`config.mk`:
```
export PLATFORM = ihp-sg13g2
export DESIGN_NAME = tagger_edge_synthesizer
export DESIGN_NICKNAME = d
export VERILOG_FILES = /design/src/rtl/tagger_edge_synthesizer.sv
export SDC_FILE = /design/constraint.sdc
export NUM_CORES = 1
export LEC_CHECK = 0
export BUFFER_PORTS_ARGS = -buffer_cell sg13g2_buf_2
export CAP_MARGIN = 10
export CORE_ASPECT_RATIO = 1.5
export CORE_MARGIN = 25
export CORE_UTILIZATION = 45
export CTS_CLUSTER_DIAMETER = 100
export DETAILED_ROUTE_END_ITERATION = 6
export RECOVER_POWER = 50
export REMOVE_ABC_BUFFERS = 1
export SYNTH_ARGS = -nofsm -noshare
export SYNTH_HDL_FRONTEND = slang
export SYNTH_SLANG_ARGS = --single-unit
```
`constraint.sdc`:
```
create_clock -name clk -period 2.95 [get_ports clk]
set_input_delay 0.1475 -clock clk [delete_from_list [all_inputs] [get_ports clk]]
set_output_delay 0.1475 -clock clk [all_outputs]
set_load 0.01 [all_outputs]
```
`src/rtl/tagger_edge_synthesizer.sv`:
```
// tagger_edge_synthesizer
//
// Purpose:
//   Turns (cycle, subtime, width) events back into parallel sample words that
//   carry a falling edge at the requested sub-sample position. It takes the
//   place of the input deserializer so the falling-edge BCD converter can be
//   driven in loopback and self-test.
//
//   An event with end position E = T*N + S (exclusive) and width W drives the
//   samples in [E-W, E) high. All other samples are low. Only one event is
//   held at a time. The next event can be accepted during the cycle in which
//   the held event's last word is computed.
//
// Ports:
//   clk         sole clock, rising edge
//   rst_n       synchronous active-low reset
//   in_valid    an event is offered
//   in_ready    the block can accept an event this cycle (combinational)
//   in_time     coarse cycle T of the falling edge
//   in_subtime  index S of the first low sample after the edge
//   in_width    pulse width W in samples
//   samples     registered sample word, bit 0 is the earliest sample
//   word_index  coarse cycle of the word currently on samples
//   busy        an event is being held
//   late_error  one-cycle pulse when an event is dropped as late
//   late_count  saturating count of late events
module tagger_edge_synthesizer #(
    parameter int BITS       = 4,
    parameter int TIME_BITS  = 32,
    parameter int WIDTH_BITS = 8
) (
    input  logic                   clk,
    input  logic                   rst_n,
    input  logic                   in_valid,
    output logic                   in_ready,
    input  logic [TIME_BITS-1:0]   in_time,
    input  logic [BITS-1:0]        in_subtime,
    input  logic [WIDTH_BITS-1:0]  in_width,
    output logic [(1<<BITS)-1:0]   samples,
    output logic [TIME_BITS-1:0]   word_index,
    output logic                   busy,
    output logic                   late_error,
    output logic [15:0]            late_count
);

    localparam int N  = 1 << BITS;
    localparam int PW = TIME_BITS + BITS;

    typedef enum logic {
        IDLE   = 1'b0,
        ACTIVE = 1'b1
    } state_t;

    state_t state, state_next;

    logic [TIME_BITS-1:0] now;
    logic [PW-1:0]        ev_begin;
    logic [PW-1:0]        ev_end;

    logic [PW-1:0]        cur_base;
    logic [PW-1:0]        next_base;
    logic                 active_done;

    logic [PW-1:0]        new_end;
    logic [PW-1:0]        new_width;
    logic [PW-1:0]        new_begin;
    logic                 accept;
    logic                 zero_width;
    logic                 is_late;
    logic                 load_event;
    logic                 late_hit;

    logic [N-1:0]         next_samples;

    // Absolute sample positions of the word being computed now and of the
    // word after it. The counter wraps freely; there is no wrap compensation.
    assign cur_base  = {now, {BITS{1'b0}}};
    assign next_base = {now + TIME_BITS'(1), {BITS{1'b0}}};

    // The held event finishes in this word once its end does not reach past
    // the start of the next word. That is also when a new event may enter.
    assign active_done = (ev_end <= next_base);
    assign in_ready    = (state == IDLE) || active_done;

    // A new event only becomes visible from word now+1. Its start must not
    // fall before that word, and E < W means the start would underflow.
    assign new_end    = {in_time, in_subtime};
    assign new_width  = PW'(in_width);
    assign new_begin  = new_end - new_width;
    assign accept     = in_valid && in_ready;
    assign zero_width = (in_width == '0);
    assign is_late    = (new_begin < next_base) || (new_end < new_width);
    assign load_event = accept && !zero_width && !is_late;
    assign late_hit   = accept && !zero_width && is_late;

    assign busy = (state == ACTIVE);

    // Next-state logic. A held event retires after its last word. A load
    // takes priority over that retirement. A late or zero-width offer leaves
    // nothing held, because it can only be accepted when the current event
    // retires anyway.
    always_comb begin
        state_next = state;
        if (state == ACTIVE && active_done) begin
            state_next = IDLE;
        end
        if (load_event) begin
            state_next = ACTIVE;
        end else if (late_hit) begin
            state_next = IDLE;
        end
    end

    // Sample word for word index 'now'. Each bit is high when its absolute
    // position lies inside the held pulse [ev_begin, ev_end).
    always_comb begin
        logic [PW-1:0] pos;
        next_samples = '0;
        pos          = '0;
        for (int i = 0; i < N; i++) begin
            pos = cur_base | PW'(i);
            next_samples[i] = (state == ACTIVE) &&
                              (pos >= ev_begin) && (pos < ev_end);
        end
    end

    // Counter, state, event registers and outputs. samples and word_index
    // update together, one cycle after 'now' held that word index. Reset
    // drops any held event, so no partial pulse appears after release.
    always_ff @(posedge clk) begin
        if (!rst_n) begin
            now        <= '0;
            state      <= IDLE;
            ev_begin   <= '0;
            ev_end     <= '0;
            samples    <= '0;
            word_index <= '0;
            late_error <= 1'b0;
            late_count <= '0;
        end else begin
            now        <= now + TIME_BITS'(1);
            state      <= state_next;
            samples    <= next_samples;
            word_index <= now;
            late_error <= late_hit;
            if (late_hit && (late_count != 16'hFFFF)) begin
                late_count <= late_count + 16'd1;
            end
            if (load_event) begin
                ev_begin <= new_begin;
                ev_end   <= new_end;
            end
        end
    end

endmodule

```
# Word-level counts from Yosys, hierarchy flattened
# Index checks and enable logic that the tools add are counted.
[totals]
word_cells = 95
reg_bits = 170
output_inout_bits = 67
[op_classes]
eq_ne = 1
n_addsub = 3
bitwise_logic = 1
n_reduce_logical = 44
mux = 3
n_lt_le_gt_ge = 35
[op_table]
columns = ["op", "n"]
rows = [
  ["less-than comparator 36 bit", 17],
  ["greater-or-equal comparator 36 bit", 16],
  ["logical AND 1 bit", 38],
  ["less-or-equal comparator 36 bit", 1],
  ["less-than comparator 36 x 8 -> 1 bit", 1],
  ["subtractor 36 x 8 -> 36 bit", 1],
  ["adder 32 x 1 -> 32 bit, second input constant", 1],
  ["adder 16 x 1 -> 16 bit, second input constant", 1],
  ["inequality test 16 bit, second input constant", 1],
  ["logical NOT 8 bit", 1],
  ["2-to-1 mux 1 bit", 3],
  ["nonzero test 3 bit", 1],
  ["logical NOT 1 bit", 2],
  ["logical OR 1 bit", 2],
  ["inverter 1 bit", 1],
]

# Logic depth before layout (Yosys ltp)
[depth]
depth_word = 8
mapped_depth = 22
depth_no_buf = 13

# Worst setup path before layout
# OpenSTA, ideal clock, no wires.
[synth_path]
kind = "reg-to-reg"
start = "reg now[1]"
end = "reg late_count[11]"
period_less_slack_ns = 2.503
setup_slack_ns = 0.447
stages_incl_launch_ff = 19
path_buffers = 5
arrival_time_ns = 2.381
required_time_ns = 2.828
path_cell_list = "dfrbpq_1 buf_8 and3_2 buf_8 nand4_1 buf_4 buf_16 nor3_2 mux2_1 nor4_1 a221oi_1 o21ai_1 nand4_1 o21ai_1 nand3_1 a21oi_2 buf_4 and4_1 mux2_1"
[synth_via]
elab_chain_cells = 7
[synth_rtl]
columns = ["element", "line_no", "rtl"]
rows = [
  ["from (decl)", "56", "logic [TIME_BITS-1:0] now;"],
  ["from (signal assigned)", "141", "now <= now + TIME_BITS'(1);"],
  ["adder 32 x 1 -> 32 bit", "78", "assign next_base = {now + TIME_BITS'(1), {BITS{1'b0}}};"],
  ["less-or-equal comparator 36 bit", "82", "assign active_done = (ev_end <= next_base);"],
  ["logical OR 1 bit", "83", "assign in_ready = (state == IDLE) || active_done;"],
  ["via in_ready", "35", "output logic in_ready,"],
  ["logical AND 1 bit", "90", "assign accept = in_valid && in_ready;"],
  ["logical AND 1 bit (2 in series)", "94", "assign late_hit = accept && !zero_width && is_late;"],
  ["logical AND 1 bit", "146", "if (late_hit && (late_count != 16'hFFFF)) begin"],
  ["to (signal assigned)", "147", "late_count <= late_count + 16'd1;"],
  ["to (decl)", "43", "output logic [15:0] late_count"],
]
# The timed path passes the listed nets, and every way through them passes these cells.
# A chain may end at the register's enable or synchronous reset.

# Worst setup path in the final report
[layout_path]
start = "reg now[14]"
end = "reg ev_end[7]"
[layout_via]
elab_chain_cells = 6
[layout_rtl]
columns = ["element", "line_no", "rtl"]
rows = [
  ["adder 32 x 1 -> 32 bit *", "78", ""],
  ["less-or-equal comparator 36 bit", "82", ""],
  ["logical OR 1 bit", "83", ""],
  ["logical AND 1 bit", "90", ""],
  ["logical AND 1 bit", "93", "assign load_event = accept && !zero_width && !is_late;"],
  ["logical AND 1 bit *", "93", ""],
  ["to (signal assigned)", "151", "ev_end <= new_end;"],
  ["to (decl)", "58", "logic [PW-1:0] ev_end;"],
]
# Mark *: on every way between the ends. The rest lies on a longest branch, timed or not.

==> results.sh <==
export IMPL_instances_no_fill=2334
export IMPL_cp_cell_sequence="and4_2 -> buf_8 -> nand3_1 -> nor2_2 -> mux2_1 -> nand4_1 -> nand4_1 -> nor4_2 -> buf_2 -> nand3_1 -> or4_1 -> a21oi_2 -> o21ai_1 -> buf_4 -> buf_16 -> buf_16 -> buf_16 -> mux2_1"
export IMPL_r2r_slack_ns=0.11
export IMPL_drtIter0Drc=1295
export IMPL_maxCapViolations=0
export IMPL_fp_dieH_um=349
export IMPL_path_class="register to register"
export IMPL_core_um2=58600
export IMPL_fmax_mhz=353
export IMPL_drive_above_1_share_pct=9.34
export IMPL_clock_sinks=170
export IMPL_peakVddDrop_uv=7080
export IMPL_dpl_worst_slack_ns=-0.310
export IMPL_synth_seq_cells=170
export IMPL_period_minus_slack_ns=2.84
export IMPL_cp_data_arrival_time_ns=3.01
export IMPL_gr_total_overflow=0
export IMPL_crit_path_start_kind="register"
export IMPL_syn_area_um2=26900
export IMPL_grt_max_degree=17
export IMPL_grt_pass1_vias=13900
export IMPL_setup_viol=0
export IMPL_worst_slew_pin_slew_ns=0.526
export IMPL_dp_cells=2233
export IMPL_finalHoldViolCount=0
export IMPL_taps=0
export IMPL_syn_avg_cell_area_um2=13.6
export IMPL_critPathMaxFanout=8
export IMPL_report_final_slew_viol_count=0
export IMPL_finalWorstSetupSlack_ns=0.114
export IMPL_first_pass_iters=5
export IMPL_whs_ns=0.139
export IMPL_fin_nets=2373
export IMPL_pwr_density_cell_nw_per_um2=246
export IMPL_grt_use_total_pct=10.1
export IMPL_use_metal4_pct=1.74
export IMPL_finalClockSkew_ns=0.0177
export IMPL_cp_top_family="simple AND/OR/NAND/NOR gates"
export IMPL_critPathMostFrequentCell="buf_16"
export IMPL_outcome="finished with violations"
export IMPL_synth_top_area_share_pct=31.0
export IMPL_hp_start="in_time[0]"
export IMPL_drc_errors=0
export IMPL_vias_per_cell=6.40
export IMPL_cts_buffer_depth=3
export IMPL_start_util_pct=45.9
export IMPL_final_cell_area_um2=31300
export IMPL_die_x_um=250
export IMPL_dpl_cell_area_um2=28400
export IMPL_timing_final_crit_share_pct=96.1
export IMPL_end_kind="register"
export IMPL_r2r_start="now[14]"
export IMPL_violations="max-fanout violations"
export IMPL_wl_per_cell_um=29.0
export IMPL_die_area_um2=87200
export IMPL_h_tree_depth=5
export IMPL_n_antenna_cell=0
export IMPL_worst_r2r_endpoint="ev_end[7]"
export IMPL_cts_buffers=49
export IMPL_cp_buffers_inverters=6
export IMPL_yosys_warnings=1
export IMPL_busiest_layer="Metal2"
export IMPL_critical_path_max_stage_delay_ns=0.28
export IMPL_dpl_hpwl_um=55600
export IMPL_yosys_top_cells_area="dfrbpq_1 31%, mux2_1 6.9%, nor2_1 6.1%, and2_1 5.2%, buf_1 4.0%"
export IMPL_finalSetupTns_ns=0
export IMPL_power_mw=7.70
export IMPL_vias=14900
export IMPL_grt_setup_unrepaired="true"
export IMPL_gr_usage_metal2_pct=26.8
export IMPL_io_buffers=113
export IMPL_synth_cell_types=39
export IMPL_synth_area_leader_cell="dfrbpq_1"
export IMPL_clock_latency_ns=0.31
export IMPL_p_leak_nw=1850
export IMPL_syn_to_final_growth_pct=16.2
export IMPL_hold_path_depth=3
export IMPL_post_route_util_pct=53.3
export IMPL_grt_pass1_wl_um=99800
export IMPL_hold_class="input pin to register"
export IMPL_slew_headroom_pct=79.0
export IMPL_yosysSeqAreaShare_pct=31.0
export IMPL_clk_pin_slew_worst_paths_ns=0.02
export IMPL_worstPathRequired_ns=3.13
export IMPL_drv_fanout=1
export IMPL_antenna_left=0
export IMPL_clockRootBuffer="buf_16"
export IMPL_antenna_found_initial=0
export IMPL_critPathSlowestCell="or4_1"
export IMPL_rr_worst_depth=18
export IMPL_metal3_usage_pct=13.2
export IMPL_holdPathEnd="ev_end[4]"
export IMPL_wl_um=67700
export IMPL_rows=78
export IMPL_place_congestion=0.596
export IMPL_ioPinCount=114
export IMPL_syn_inst=1970
export IMPL_cts_tree="done"
logic make-up after synthesis:
group / count (synthesis) / synth area share (%)
mux: 102 / 6.88
flops: 170 / 31.0
other cells: 1 / 0.0270
xor+xnor: 99 / 5.34
buf+inv: 318 / 11.7
compound gates: 287 / 11.1
simple gates: 993 / 34.0
tightest hold or removal path: stages:
cell and delay, ns:
buf_2 0.08, and2_1 0.07, mux2_1 0.10
flip-flops by register name, indices dropped and copies added, names as in the netlist:
register and count:
now 32, word_index 32, ev_begin 36, samples 16
late_error 1, ev_end 36, busy 1, late_count 16
where the power goes:
part	switching, mW	internal, mW
Sequential	0.0795	3.27
Clock	0.939	2.41
Combinational	0.521	0.471
Total	1.54	6.16
worst max path at each step:
stage                     start      endpoint  cells after the start
floorplan                now[0]   ev_begin[0]                     12
global placement    in_width[7]  ev_begin[21]                     21
detailed placement  in_width[0]     ev_end[7]                     20
CTS                     now[17]     ev_end[7]                     18
global route             now[6]     ev_end[6]                     19
finish                  now[14]     ev_end[7]                     18
cell usage in the layout (no fill, tap or decap), types with 31 or more instances in the layout:
| master | synthesis | layout |
|---|---|---|
| o21ai_1 | 111 | 111 |
| buf_16 | 8 | 55 |
| nand3_1 | 67 | 67 |
| tiehi | 1 | 170 |
| xnor2_1 | 74 | 74 |
| buf_2 | 44 | 70 |
| nor3_1 | 55 | 53 |
| nand2_1 | 116 | 115 |
| nor2_1 | 227 | 225 |
| and2_1 | 154 | 152 |
| nor4_1 | 44 | 42 |
| nor2b_1 | 65 | 65 |
| dfrbpq_1 | 170 | 160 |
| a21oi_1 | 84 | 82 |
| mux2_1 | 102 | 102 |
| or2_1 | 31 | 31 |
| nand2b_1 | 72 | 72 |
| a221oi_1 | 42 | 42 |
| buf_1 | 149 | 285 |
| inv_1 | 62 | 71 |
| nand4_1 | 53 | 53 |
layout make-up:
class                      instances  area (um^2)
multi-input combinational       1481        15500
tie                              170         1230
clock inverter                    10         54.4
fill                            3499        27300
timing repair buffer             392         3570
sequential                       170         8350
inverter                          62          339
clock buffer                      49         2220
cells in the mapped netlist, drive strengths merged:
| cell type | number |
|---|---|
| buf | 256 |
| nor2 | 229 |
| dfrbpq | 170 |
| and2 | 155 |
| nand2 | 116 |
| o21ai | 111 |
| mux2 | 102 |
| a21oi | 88 |
| xnor2 | 74 |
| nand2b | 73 |
| nor3 | 72 |
| nand3 | 67 |
| nor2b | 67 |
| inv | 62 |
| nand4 | 53 |
| nor4 | 51 |
| a221oi | 42 |
| or2 | 31 |
| a21o | 27 |
| and4 | 27 |
| xor2 | 25 |
| and3 | 21 |
| a22oi | 19 |
| or3 | 11 |
| nand3b | 10 |
| or4 | 10 |
| tiehi | 1 |
layer usage:
| metal | up-vias | wire, um | share of wire [%] |
|---|---|---|---|
| Metal1 | 7327 | - | - |
| Metal2 | 6757 | 35500 | 52 |
| Metal3 | 833 | 24900 | 37 |
| Metal4 | 15 | 7180 | 11 |
| Metal5 | - | 73 | 0.11 |
what timing repair did:
item                                    CTS  global route
pin swaps                                 9            35
endpoints found under the hold margin     0             0
resized for setup                         7            50
hold buffers                              0             0
setup buffers                            10            34
endpoints found under the setup margin   43            93
(Power assumes the default switching activity.)
